==> src/rtl/alu_ctrl_seq.sv <==
// Registered ALU-control decode with a valid/ready handshake and sequencing for
// multi-cycle MUL/DIV ops; mc_busy stalls the pipeline while one is in flight.
module alu_ctrl_seq #(
    parameter int              FUNC_W   = 4,
    parameter int              OP_W     = 3,
    parameter logic [OP_W-1:0] ADD_SEL  = 3'b100,
    parameter logic [OP_W-1:0] SUB_SEL  = 3'b101,
    parameter logic [OP_W-1:0] IDLE_SEL = 3'b000,
    parameter int              MUL_LAT  = 4,
    parameter int              DIV_LAT  = 8,
    parameter int              CNT_W    = 4
) (
    input  logic              clk,
    input  logic              rst_n,
    input  logic              flush,
    input  logic              in_valid,
    output logic              in_ready,
    input  logic [2:0]        aluop,
    input  logic [FUNC_W-1:0] func,
    output logic [OP_W-1:0]   op_sel,
    output logic              op_valid,
    output logic              mc_busy,
    output logic              mc_done
);

    typedef enum logic {
        S_IDLE,
        S_BUSY
    } state_t;

    // The counter is loaded with LAT-1 so that cnt==0 marks the last busy cycle.
    localparam logic [CNT_W-1:0] MUL_CNT = CNT_W'(MUL_LAT - 1);
    localparam logic [CNT_W-1:0] DIV_CNT = CNT_W'(DIV_LAT - 1);

    state_t            state_q, state_d;
    logic [CNT_W-1:0]  cnt_q, cnt_d;
    logic [OP_W-1:0]   op_sel_q, op_sel_d;
    logic              op_valid_q, op_valid_d;
    logic              accept;

    assign mc_busy  = (state_q == S_BUSY);
    assign mc_done  = mc_busy && (cnt_q == '0);
    assign in_ready = ~mc_busy;
    assign accept   = in_valid && in_ready;
    assign op_sel   = op_sel_q;
    assign op_valid = op_valid_q;

    always_ff @(posedge clk or negedge rst_n) begin
        if (!rst_n) begin
            state_q    <= S_IDLE;
            cnt_q      <= '0;
            op_sel_q   <= IDLE_SEL;
            op_valid_q <= 1'b0;
        end else begin
            state_q    <= state_d;
            cnt_q      <= cnt_d;
            op_sel_q   <= op_sel_d;
            op_valid_q <= op_valid_d;
        end
    end

    // Flush overrides everything, including an input offered in the same cycle.
    always_comb begin
        state_d    = state_q;
        cnt_d      = cnt_q;
        op_sel_d   = op_sel_q;
        op_valid_d = 1'b0;
        if (flush) begin
            state_d  = S_IDLE;
            cnt_d    = '0;
            op_sel_d = IDLE_SEL;
        end else begin
            case (state_q)
                S_IDLE: begin
                    if (accept) begin
                        if (aluop[0]) begin
                            op_sel_d   = ADD_SEL;
                            op_valid_d = 1'b1;
                        end else if (aluop[1]) begin
                            op_sel_d   = SUB_SEL;
                            op_valid_d = 1'b1;
                        end else if (aluop[2]) begin
                            op_sel_d   = func[OP_W-1:0];
                            op_valid_d = 1'b1;
                            if (func[FUNC_W-1]) begin
                                state_d = S_BUSY;
                                cnt_d   = func[0] ? DIV_CNT : MUL_CNT;
                            end
                        end else begin
                            op_sel_d = IDLE_SEL;
                        end
                    end
                end
                S_BUSY: begin
                    if (cnt_q == '0) begin
                        state_d = S_IDLE;
                    end else begin
                        cnt_d = cnt_q - CNT_W'(1);
                    end
                end
                default: begin
                    state_d = S_IDLE;
                    cnt_d   = '0;
                end
            endcase
        end
    end

endmodule

==> config.mk <==
export PLATFORM = ihp-sg13g2
export DESIGN_NAME = alu_ctrl_seq
export DESIGN_NICKNAME = d
export VERILOG_FILES = /design/src/rtl/alu_ctrl_seq.sv
export SDC_FILE = /design/constraint.sdc
export NUM_CORES = 1
export LEC_CHECK = 0
export BUFFER_PORTS_ARGS = -buffer_cell sg13g2_buf_2
export CAP_MARGIN = 20
export CORE_AREA = 25 25 88 91
export CTS_CLUSTER_SIZE = 5
export DETAILED_ROUTE_END_ITERATION = 8
export DIE_AREA = 0 0 113 116
export GPL_TIMING_DRIVEN = 0
export PLACE_DENSITY = 0.5
export SLEW_MARGIN = 10
export SYNTH_ARGS = -nofsm -noshare
export SYNTH_HDL_FRONTEND = slang
export SYNTH_SLANG_ARGS = --single-unit
==> constraint.sdc <==
create_clock -name clk -period 0.9 [get_ports clk]
set_input_delay 0.225 -clock clk [delete_from_list [all_inputs] [get_ports clk]]
set_output_delay 0.225 -clock clk [all_outputs]
set_load 0.02 [all_outputs]
==> ihp-sg13g2_excerpts/config.mk <==
# Some lines of ihp-sg13g2/config.mk
# The design's config.mk overrides what is set with ?=.
export DONT_USE_CELLS += \
sg13g2_lgcp_1 \
sg13g2_sighold \
sg13g2_slgcp_1 \
sg13g2_dfrbp_2
export IO_PLACER_V ?= Metal2
export IO_PLACER_H ?= Metal3
export MIN_ROUTING_LAYER    ?= Metal2
export MAX_ROUTING_LAYER    ?= Metal5
==> ihp-sg13g2_excerpts/tech.lef <==
# Some lines of ihp-sg13g2/lef/sg13g2_tech.lef
LAYER Metal2
  TYPE ROUTING ;
  DIRECTION VERTICAL ;
  PITCH 0.48 ;
  WIDTH 0.20 ;
END Metal2
LAYER Metal3
  TYPE ROUTING ;
  DIRECTION HORIZONTAL ;
  PITCH 0.42 ;
  WIDTH 0.20 ;
END Metal3
LAYER Metal4
  TYPE ROUTING ;
  DIRECTION VERTICAL ;
  PITCH 0.48 ;
  WIDTH 0.20 ;
END Metal4
LAYER Metal5
  TYPE ROUTING ;
  DIRECTION HORIZONTAL ;
  PITCH 0.42 ;
  WIDTH 0.20 ;
END Metal5
# Some lines of ihp-sg13g2/lef/sg13g2_stdcell.lef
SITE CoreSite
  CLASS CORE ;
  SIZE 0.48 BY 3.78 ;
END CoreSite
==> ihp-sg13g2_excerpts/setRC.tcl <==
# Some lines of ihp-sg13g2/setRC.tcl
# kohm/um and pF/um, for estimates until the routed wires are extracted.
set_layer_rc -layer Metal2 -resistance 2.53519E-03 -capacitance 1.69121E-04
set_layer_rc -layer Metal3 -resistance 1.54329E-03 -capacitance 1.82832E-04
set_layer_rc -layer Metal4 -resistance 6.31424E-04 -capacitance 1.66454E-04
set_layer_rc -layer Metal5 -resistance 6.84051E-04 -capacitance 8.57431E-05
set_wire_rc -signal -resistance 2.07259E-03 -capacitance 1.73072E-04
set_wire_rc -clock -resistance 2.48603E-03 -capacitance 1.44812E-04
==> ihp-sg13g2_excerpts/cells.lib <==
/* Parts of the Liberty data used for synthesis and timing (excerpt, values as in the source). It
   holds, for a selection of cell families, the type with the most total area after synthesis of the
   first run. It also covers part of the worst setup path after layout of the first run. Delay
   tables are given for some arcs of that path. Further tables are examples, with their first few
   index points only. Other cells, attributes and tables are omitted. */
/* ihp-sg13g2/lib/sg13g2_stdcell_typ_1p20V_25C.lib */
library (sg13g2_stdcell_typ_1p20V_25C) {
  delay_model : table_lookup;
  capacitive_load_unit (1,pf);
  leakage_power_unit : "1pW";
  time_unit : "1ns";
  voltage_unit : "1V";
  nom_temperature : 25;
  nom_voltage : 1.2;
  operating_conditions (sg13g2_stdcell_typ_1p20V_25C) {
    process : 1;
    temperature : 25;
    voltage : 1.2;
  }
  lu_table_template (TIMING_DELAY_7x7ds1) {
    variable_1 : input_net_transition;
    variable_2 : total_output_net_capacitance;
  }
  power_lut_template (passive_POWER_7x1ds1) {
    variable_1 : input_transition_time;
  }
  cell (sg13g2_a21oi_1) {
    area : 9.072;
    cell_leakage_power : 114.477;
    pin (Y) {
      direction : "output";
      function : "!((A1*A2)+B1)";
      max_capacitance : 0.3;
    }
    pin (A1) {
      direction : "input";
      capacitance : 0.00301392;
    }
    pin (A2) {
      direction : "input";
      capacitance : 0.00304949;
    }
    pin (B1) {
      direction : "input";
      capacitance : 0.00287829;
    }
  }
  cell (sg13g2_buf_8) {
    area : 23.5872;
    pin (X) {
      direction : "output";
      function : "A";
      max_capacitance : 2.4;
      timing () {
        related_pin : "A";
        timing_sense : positive_unate;
        timing_type : combinational;
        cell_rise (TIMING_DELAY_7x7ds1) {
          index_1 ("0.0186, 0.0966, 0.174, 0.3294, 0.6408, 1.263, 2.5074");
          index_2 ("0.001, 0.1872, 0.312, 0.5184, 0.864, 1.44, 2.4");
          values ( \
            "0.0558704, 0.128711, 0.172578, 0.244419, 0.365035, 0.565099, 0.898737", \
            "0.0936785, 0.167695, 0.211413, 0.283443, 0.403843, 0.604508, 0.938082", \
            "0.118276, 0.194256, 0.23788, 0.309986, 0.430223, 0.630608, 0.964049", \
            "0.153844, 0.234287, 0.277558, 0.348997, 0.468887, 0.668695, 1.00243", \
            "0.202884, 0.292883, 0.335451, 0.406911, 0.526009, 0.725633, 1.05896", \
            "0.269509, 0.377137, 0.419155, 0.489546, 0.608051, 0.806617, 1.13888", \
            "0.359444, 0.487487, 0.536873, 0.606497, 0.725066, 0.923544, 1.25452" \
          );
        }
      }
    }
    pin (A) {
      direction : "input";
      capacitance : 0.00856578;
    }
  }
  cell (sg13g2_dfrbpq_1) {
    area : 48.9888;
    cell_leakage_power : 510.516;
    pin (Q) {
      direction : "output";
      function : "IQ";
      max_capacitance : 0.3;
    }
    pin (CLK) {
      direction : "input";
      capacitance : 0.00276968;
      internal_power () {
        rise_power (passive_POWER_7x1ds1) {
          index_1 ("0.0186, 0.0966, 0.174");
          values ( \
            "0.0110468, 0.0106605, 0.0106869" \
          );
        }
      }
    }
    pin (D) {
      direction : "input";
      capacitance : 0.00141962;
    }
    pin (RESET_B) {
      direction : "input";
      capacitance : 0.00508666;
    }
    ff (IQ,IQN) {
      clear : "RESET_B'";
      clocked_on : "CLK";
      next_state : "D";
    }
  }
  cell (sg13g2_nor3_1) {
    area : 9.072;
    cell_leakage_power : 95.0841;
    pin (Y) {
      direction : "output";
      function : "!(A+B+C)";
      max_capacitance : 0.3;
    }
    pin (A) {
      direction : "input";
      capacitance : 0.00301098;
    }
    pin (B) {
      direction : "input";
      capacitance : 0.00302226;
    }
    pin (C) {
      direction : "input";
      capacitance : 0.00289876;
    }
  }
  cell (sg13g2_or3_1) {
    area : 12.7008;
    pin (X) {
      direction : "output";
      function : "(A+B+C)";
      max_capacitance : 0.3;
      timing () {
        related_pin : "A";
        timing_sense : positive_unate;
        timing_type : combinational;
        cell_fall (TIMING_DELAY_7x7ds1) {
          index_1 ("0.0186, 0.0966, 0.174, 0.3294, 0.6408, 1.263, 2.5074");
          index_2 ("0.001, 0.0234, 0.039, 0.0648, 0.108, 0.18, 0.3");
          values ( \
            "0.132965, 0.207909, 0.245782, 0.305111, 0.401713, 0.561634, 0.828192", \
            "0.159973, 0.235072, 0.273302, 0.332383, 0.429097, 0.589222, 0.855583", \
            "0.178827, 0.255109, 0.293378, 0.352727, 0.449475, 0.60967, 0.876495", \
            "0.206622, 0.286128, 0.324857, 0.384753, 0.481679, 0.642128, 0.908467", \
            "0.24427, 0.330144, 0.37013, 0.430836, 0.528326, 0.689079, 0.955634", \
            "0.289258, 0.387902, 0.430569, 0.492616, 0.591322, 0.751431, 1.01868", \
            "0.342983, 0.462711, 0.511699, 0.57969, 0.682165, 0.843963, 1.11106" \
          );
        }
      }
    }
    pin (A) {
      direction : "input";
      capacitance : 0.00259423;
    }
    pin (B) {
      direction : "input";
      capacitance : 0.00252763;
    }
    pin (C) {
      direction : "input";
      capacitance : 0.00240308;
    }
  }
}
* Use of the excerpt's cells after synthesis of the first run
** Cells by type
- dfrbpq_1 :: count 9, area of all instances 440.9 um2
- a21oi_1 :: count 7, area of all instances 63.5 um2
- nor3_1 :: count 5, area of all instances 45.4 um2
- or3_1 :: count 1, area of all instances 12.7 um2
- types not in the excerpt (16) :: count 29, area of all instances 283.0 um2
- all cells :: count 51, area of all instances 845.5 um2

* Worst setup path after layout of the first run, arc by arc
With extracted wires. A load is pins plus wire; the timer also models wire resistance, so a delay can differ from the table's value at that load.
** Start of the path
- Path kind :: register to output
- Launch clock arrival :: 0.1600 ns
** Arc by arc
- dfrbpq_2 :: arc CLK->Q, transitions rise->fall, input wire delay 0.0000 ns, input transition 0.0607 ns, output load 0.0061 pF, arc delay 0.1941 ns, arrival at the output 0.3540 ns
- or3_1 :: arc A->X, transitions fall->fall, input wire delay 0.0000 ns, input transition 0.0241 ns, output load 0.0065 pF, arc delay 0.1531 ns, arrival at the output 0.5072 ns
- or2_1 :: arc A->X, transitions fall->fall, input wire delay 0.0000 ns, input transition 0.0431 ns, output load 0.0092 pF, arc delay 0.1256 ns, arrival at the output 0.6329 ns
- nor2_2 :: arc B->Y, transitions fall->rise, input wire delay 0.0001 ns, input transition 0.0446 ns, output load 0.0102 pF, arc delay 0.0677 ns, arrival at the output 0.7006 ns
- buf_8 :: arc A->X, transitions rise->rise, input wire delay 0.0001 ns, input transition 0.0625 ns, output load 0.0225 pF, arc delay 0.0855 ns, arrival at the output 0.7863 ns
** At the end point
- Arrival :: 0.7866 ns
- Data required time :: 0.6750 ns
- Slack :: -0.1116 ns

==> metrics, run 1 <==
Tapcells=0; commonest non-fill, non-tap cell in the layout=buf_2; initial antenna violation count=0; Final period util=1.12; # Max-Cap Violations=0; first-pass GRT wire length=3.27 mm; DR WL Metal4=7 µm; row count=17; critical path type=reg -> out; final setup fails=4; Max IR drop VDD=0.00242 V; R2R setup slack=-0.04 ns; f_max=0.989 GHz; H-tree Lvls=1; final hold viol count=0; Leak=178 nW; Setup crit start kind=flip-flop; commonest non-fill, non-tap cells in the layout=buf_2 (22), buf_1 (11), a21oi_1 (5), dfrbpq_1 (5); DR WL/cell=23.3 µm; CP Capture Type=output pin; WHS=0.237 ns; DRC=0; Seq/Total Area, Yosys=0.521; Netlist cell types=20; Antenna Cells=0; P&R area growth vs syn=44.0%; 1st-pass router iterations=4; total core area=4010 µm²; Avg Inst Size Synth=16.6 µm²; final cell count without fillers=87; DIE AREA=13,100 µm²; fin worst setup slack=-0.112 ns; post-route antenna net violation count=0; failing checks=setup timing; CTS Root Buffer Type=buf_2; Post-Place Worst Slack=-0.197 ns; dpl cells=70; drt initial violations=28; Gate Count Post-Synth=51; gp weighted congestion=0.482; P per Cell Area=652 nW/µm²; status=complete, but fails checks; Max clock buf depth=2; die height=116 µm; critical path data required time=0.67 ns; WL Metal3=772 µm; worst hold path type=in -> async; Metal2 WL=1.25 mm; post-route cell area=1220 µm²; headroom to the max-slew limit=0.908; CTS buffer count=3; max-slew violation count=0; max-fanout violation count=0; via count=473; post-placement cell area=1020 µm²; post-synth top area share=0.521; I/O pins=18; crit path DAT=0.79 ns; unrepaired setup endpoints after global routing=true; syn_nets=62; Synth Cell Area=846 µm²; Setup TNS=-0.185 ns; GRT Total Usage=0.0239; total grt overflow=0; vias in the first global route=502; clk sink count=9; Final Skew=0.00823 ns; CTS tree=done; Clock Pin Slew Worst Setup and Hold Paths=0.06 ns; final wirelength=2.03 mm; Clk Latency, worst-skew pair=0.16 ns; worst slew pin tran=0.231 ns; IO Port Bufs=17; fin nets=99; fill cell count=285; vias per inst=5.44; DIE WIDTH=113 µm; pin count of the biggest net entering global routing=9; Tmin final=1.01 ns; Max FO, Critical Path=2; initial core utilization=0.211; synth top area cells=dfrbpq_1 (52%), a21oi_1 (7.5%), nor3_1 (5.4%); power consumption=0.794 mW; cell accounting for the most synthesized area=dfrbpq_1; Detailed Place HPWL=1.56 mm; Yosys reg bits=9; Post-Route Utilization=0.304; layout cell share with drive strength beyond 1=0.437; Synth Warn #=1
power by group:
group / switching, mW / internal (mW)
logic: 0.0433 / 0.0374
clock network: 0.0877 / 0.0696
registers: 0.00342 / 0.553
total: 0.134 / 0.660
worst max-delay path, stage by stage, from the launching register on:
cell and delay [ns]:
dfrbpq_2 0.19, or3_1 0.15, or2_1 0.13, nor2_2 0.07
buf_8 0.09
repair_timing:
item	CTS	global route
resized for setup	7	8
setup buffers	9	5
endpoints found under the setup margin	8	5
pin swaps	2	8
hold buffers	0	0
layout make-up:
class	count	area (µm²)	area share
repair buffers	32	299	0.246
flip-flops and latches	9	448	0.368
clock inverters	1	5.44	0.00447
clock buffers	3	27.2	0.0224
inverters	2	12.7	0.0104
multi-input cells	40	425	0.349
state kept, by name, indices dropped and copies added, names as in the netlist:
name	flops
op_sel	3
mc_busy	1
op_valid	1
cnt_q	4
layer usage:
layer   share of wire  vias up  track usage
Metal5              0        -            0
Metal1              -      265            -
Metal4         0.0034        0            0
Metal3           0.38        2       0.0336
Metal2           0.62      206       0.0650
synth_stat cells:
cell      instances
dfrbpq_1          9
a21oi_1           7
nor3_1            5
nor2_1            4
o21ai_1           4
nand2_1           3
inv_1             2
nand3_1           2
nand3b_1          2
nand4_1           2
nor2b_1           2
and4_1            1
and4_2            1
mux2_1            1
nand2b_1          1
nor2_2            1
nor2b_2           1
nor4_1            1
or2_1             1
or3_1             1
kinds of logic after synthesis:
group                  share of synthesized area
multiplexers                              0.0215
AO/OA/AOI/OAI                              0.118
buffers and inverters                     0.0129
AND/OR/NAND/NOR                            0.326
flip-flops                                 0.521
path summary, 6_finish.rpt:
| kind | start | end | cells past startpoint |
|---|---|---|---|
| worst min-delay path | rst_n | op_valid | 1 |
| worst min register to register | op_sel[1] | op_sel[1] | 2 |
| worst max-delay path | cnt_q[0] | mc_done | 4 |
| min in group clk | flush | mc_busy | 2 |
| worst max register to register | mc_busy | cnt_q[1] | 7 |
| max in group asynchronous | rst_n | cnt_q[3] | 2 |
No activity file was read; power rests on OpenSTA's default activity.
==> run 2: changes to the inputs <==
- CTS_BUF_LIST: default -> sg13g2_buf_16
==> run 2 against run 1 <==
  * The run still ends with setup timing unresolved
  * Fmax is 3.4% higher
  * Clock-buffer cell count stayed put
  * Sequential cell count stayed put
  * Sequential power is 1% higher
  * Critical path type unchanged
  * Largest cell class unchanged
  * Largest power group is now clock
==> metrics, run 2 (synthesis gave the netlist of run 1 again) <==
status=complete, but fails checks; failing checks=setup timing; CTS buffer count=3; IO Port Bufs=17; critical path, cell by cell=or3_1 -> or2_1 -> nor2_2 -> buf_8; Largest delay share family, worst path=simple AND/OR/NAND/NOR gates; first-pass GRT wire length=3.18 mm; max-fanout violation count=0; fin worst setup slack=-0.0786 ns; Final Skew=0.00118 ns; Leak=176 nW; die height=116 µm; power consumption=1.26 mW; headroom to the max-slew limit=0.909; DRC=0; worst hold path type=in -> async; Clock Pin Slew Worst Setup and Hold Paths=0.02 ns; fin nets=97; I/O pins=18; crit path DAT=0.75 ns; worst slew pin tran=0.227 ns; # Max-Cap Violations=0; 1st-pass router iterations=4; via count=473; total core area=4010 µm²; CP bufs+invs=1; post-route antenna net violation count=0; critical path type=reg -> out; Max IR drop VDD=0.0101 V; row count=17; drt initial violations=37; Post-Route Utilization=0.323; Most Used Layer, Global Route=Metal2; CTS tree=done; initial core utilization=0.211; DR WL/cell=25.0 µm; vias in the first global route=493; gp weighted congestion=0.482; CP Capture Type=output pin; critical path data required time=0.67 ns; P&R area growth vs syn=53.0%; Metal2 usage=0.0615; Max clock buf depth=2; pin count of the biggest net entering global routing=9; final hold viol count=0; commonest non-fill, non-tap cell in the layout=buf_2; max reg flops=4; CTS Root Buffer Type=buf_16; total grt overflow=0; Tmin final=0.979 ns; initial antenna violation count=0; layout cell share with drive strength beyond 1=0.400; unrepaired setup endpoints after global routing=true; GRT Total Usage=0.0234; Antenna Cells=0; Max stage delay on crit path=0.19 ns; Detailed Place HPWL=1.56 mm; vias per inst=5.56; f_max=1.02 GHz; commonest non-fill, non-tap cells in the layout=buf_2 (18), buf_1 (10), nor3_1 (5), a21oi_1 (5), dfrbpq_1 (5); crit path max-delay cell type=dfrbpq_2; P per Cell Area=976 nW/µm²; Setup crit start kind=flip-flop; Final period util=1.09; final wirelength=2.13 mm; clk sink count=9; Max FO, Critical Path=4; CTS Hold Bufs=0; DIE WIDTH=113 µm; max-slew violation count=0; Metal3 Use GR=0.0347; Largest Register=cnt_q; final setup fails=2; Metal4 GRT Util=0; Post-Place Worst Slack=-0.197 ns; H-tree Lvls=1; Clk Latency, worst-skew pair=0.12 ns; Tapcells=0; DIE AREA=13,100 µm²
run 2: changes by cell type in the layout (fill, tap and decap cells not counted), sizes merged:
| cell | previous run | this run |
|---|---|---|
| buf | 35 | 33 |
run 2: final timing paths:
path | from | to | slack [ns] | cells past startpoint
worst max-delay path | cnt_q[2] | mc_done | -0.08 | 4
worst min-delay path | rst_n | op_valid | 0.28 | 1
worst max register to register | cnt_q[2] | cnt_q[2] | -0.03 | 5
worst min register to register | op_sel[1] | op_sel[1] | 0.30 | 2
max in group asynchronous | rst_n | cnt_q[1] | 0.33 | 2
min in group clk | flush | mc_busy | 0.29 | 2
run 2: layout make-up:
class                           instances  area (µm²)
Multi-Input combinational cell         40         408
Fill cell                             279        2720
Sequential cell                         9         448
Clock inverter                          1        5.44
Timing Repair Buffer                   30         283
Inverter                                2        12.7
Clock buffer                            3         136
run 2: power breakdown:
| group | switching, mW | total (mW) | internal, mW |
|---|---|---|---|
| sequential | 0.00373 | 0.562 | 0.558 |
| combinational | 0.0426 | 0.0784 | 0.0359 |
| clock | 0.134 | 0.622 | 0.487 |
| total | 0.180 | 1.26 | 1.08 |
run 2: repair_timing:
action,4_1_cts,5_1_grt
setup endpoints to repair,6,5
gates resized for setup,8,3
setup buffers,5,7
pin swaps,3,5
run 2: stage by stage:
step / cell area (µm²) / std cells / hold WS, ns / setup TNS [ns]
floorplan: 849 / 51 / 0.278 / 0
global placement: 1000 / 68 / 0.289 / -0.679
detailed placement: 1020 / 70 / 0.291 / -0.655
CTS: 1230 / 79 / 0.271 / -0.0600
global route: 1290 / 85 / 0.272 / -0.238
finish: 1290 / 85 / 0.280 / -0.112
run 2: per-layer routing:
| layer | routed length [µm] | vias to the layer above |
|---|---|---|
| Metal2 | 1270 | 206 |
| Metal4 | 48 | 0 |
| Metal5 | 0 | - |
| Metal1 | - | 262 |
| Metal3 | 807 | 5 |
==> run 3: changes to the inputs <==
- PLACE_DENSITY: 0.5 -> 0.48
- clock period: 0.9 -> 1.2 ns (I/O delays scaled with it)
==> run 3 against run 2 <==
  * The run now ends clean
  * Combinational power shrank 36%
  * Non-clock buffer count fell by 11
  * Sequential cell count did not move
  * Worst setup slack better by 0.16 ns
  * Largest cell class unchanged
  * Largest power group unchanged
  * Power shrank 26%
  * Die area unchanged
  * Highest routed layer unchanged
==> metrics, run 3 (synthesis gave the netlist of run 1 again) <==
Detailed Place HPWL=1.59 mm; register area=441 µm²; unrepaired setup endpoints after global routing=false; Max FO, Critical Path=7; Antenna Cells=0; worst hold path type=reg -> reg; total core area=4010 µm²; CTS buffer count=3; CP Capture Type=output pin; DIE AREA=13,100 µm²; P&R area growth vs syn=37.1%; Clock Pin Slew Worst Setup and Hold Paths=0.02 ns; row count=17; via count=438; initial core utilization=0.211; gp weighted congestion=0.498; Internal=0.805 mW; final setup fails=0; Setup TNS=0 ns; f_max=0.892 GHz; Final period util=0.935; P per Cell Area=808 nW/µm²; IO Port Bufs=17; combinational power share=0.054; max-fanout violation count=0; Sw Share=0.140; WHS=0.293 ns; max reg flops=4; Max clock buf depth=2; pin count of the biggest net entering global routing=9; H-tree Lvls=1; DIE WIDTH=113 µm; status=completed; commonest non-fill, non-tap cell in the layout=buf_2; final cell count without fillers=74; Leak=183 nW; Tapcells=0; DRC=0; critical path type=reg -> out; vias per inst=5.92; die height=116 µm; dpl cells=70; vias in the first global route=466; Sequential Power Share=0.450; post-route antenna net violation count=0; total grt overflow=0; Max IR drop VDD=0.00350 V; headroom to the max-slew limit=0.887; initial antenna violation count=0; I/O pins=18; critical path data required time=0.90 ns; clk sink count=9; final wirelength=1.97 mm; Post-Route Utilization=0.289; CTS tree=done; final hold viol count=0; layout cell share with drive strength beyond 1=0.338; Clk Latency, worst-skew pair=0.12 ns; NetSw=0.131 mW; CTS Root Buffer Type=buf_16; crit path DAT=0.82 ns; fill cell count=282; worst slew pin tran=0.284 ns; Tmin final=1.12 ns; DR WL/cell=26.6 µm; commonest non-fill, non-tap cells in the layout=buf_2 (18), dfrbpq_1 (9), a21oi_1 (7); # Max-Cap Violations=0; 1st-pass router iterations=2; fin nets=86; Final Skew=0.00132 ns; multi-input gate area in the final layout=394 µm²; first-pass GRT wire length=3.14 mm; max-slew violation count=0; drt initial violations=19; GRT Total Usage=0.0236; Clock power frac=0.496; Largest Register=cnt_q; Setup crit start kind=flip-flop
[run 3: cell types whose count changed in the layout (fill, tap and decap cells not counted)]
cell      change
a21oi_2       -2
dfrbpq_2      -4
nor2_2        -1
a21oi_1       +2
buf_1         -9
nor2_1        +1
buf_8         -2
dfrbpq_1      +4
[run 3: stage by stage]
| step | area (µm²) | setup WS [ns] | total power, mW |
|---|---|---|---|
| 2_1_floorplan | 846 | 0.124 | 0.445 |
| 3_3_place_gp | 1000 | 0.00997 | 0.474 |
| 3_5_place_dp | 1010 | 0.0323 | 0.475 |
| 4_1_cts | 1160 | 0.0575 | 0.941 |
| 5_1_grt | 1160 | 0.00542 | 0.962 |
| 6_report | 1160 | 0.0785 | 0.936 |
[run 3: per-layer routing]
layer   wire length (µm)  share of wire  track usage
Metal5                 0              0            0
Metal2              1040           0.53       0.0573
Metal3               915           0.46       0.0386
Metal4                14         0.0071            0
[run 3: repair_timing]
item	4_1_cts	5_1_grt
setup endpoints to repair	1	1
pin swaps	0	0
hold buffers	0	0
resized for setup	1	1
setup buffers	0	0
[run 3: layout make-up]
type                            instances  area share
Timing Repair Buffer                   19       0.147
Sequential cell                         9       0.380
Clock inverter                          1     0.00469
Inverter                                2      0.0110
Multi-Input combinational cell         40       0.340
Clock buffer                            3       0.117
[run 3: critical path: stages, from the launching register on]
cell      delay (ns)
dfrbpq_1        0.22
or3_1           0.20
or2_1           0.12
nor2_1          0.06
buf_2           0.11
[run 3: path summary, 6_finish.rpt]
check	startpoint	to	depth (start not counted)	slack (ns)
min in group asynchronous	rst_n	op_valid	1	0.36
worst max register to register	mc_busy	cnt_q[1]	5	0.11
worst min register to register	op_sel[1]	op_sel[1]	2	0.29
worst min-delay path	op_sel[1]	op_sel[1]	2	0.29
worst max-delay path	cnt_q[0]	mc_done	4	0.08
max in group asynchronous	rst_n	op_sel[2]	2	0.54
[run 3: power groups by stage]
stage               Combinational (mW)  Clock, mW  Sequential, mW
floorplan                       0.0173          0           0.428
global placement                0.0496          0           0.424
detailed placement              0.0510          0           0.424
CTS                             0.0512      0.469           0.421
global route                    0.0567      0.483           0.422
finish                          0.0505      0.464           0.421
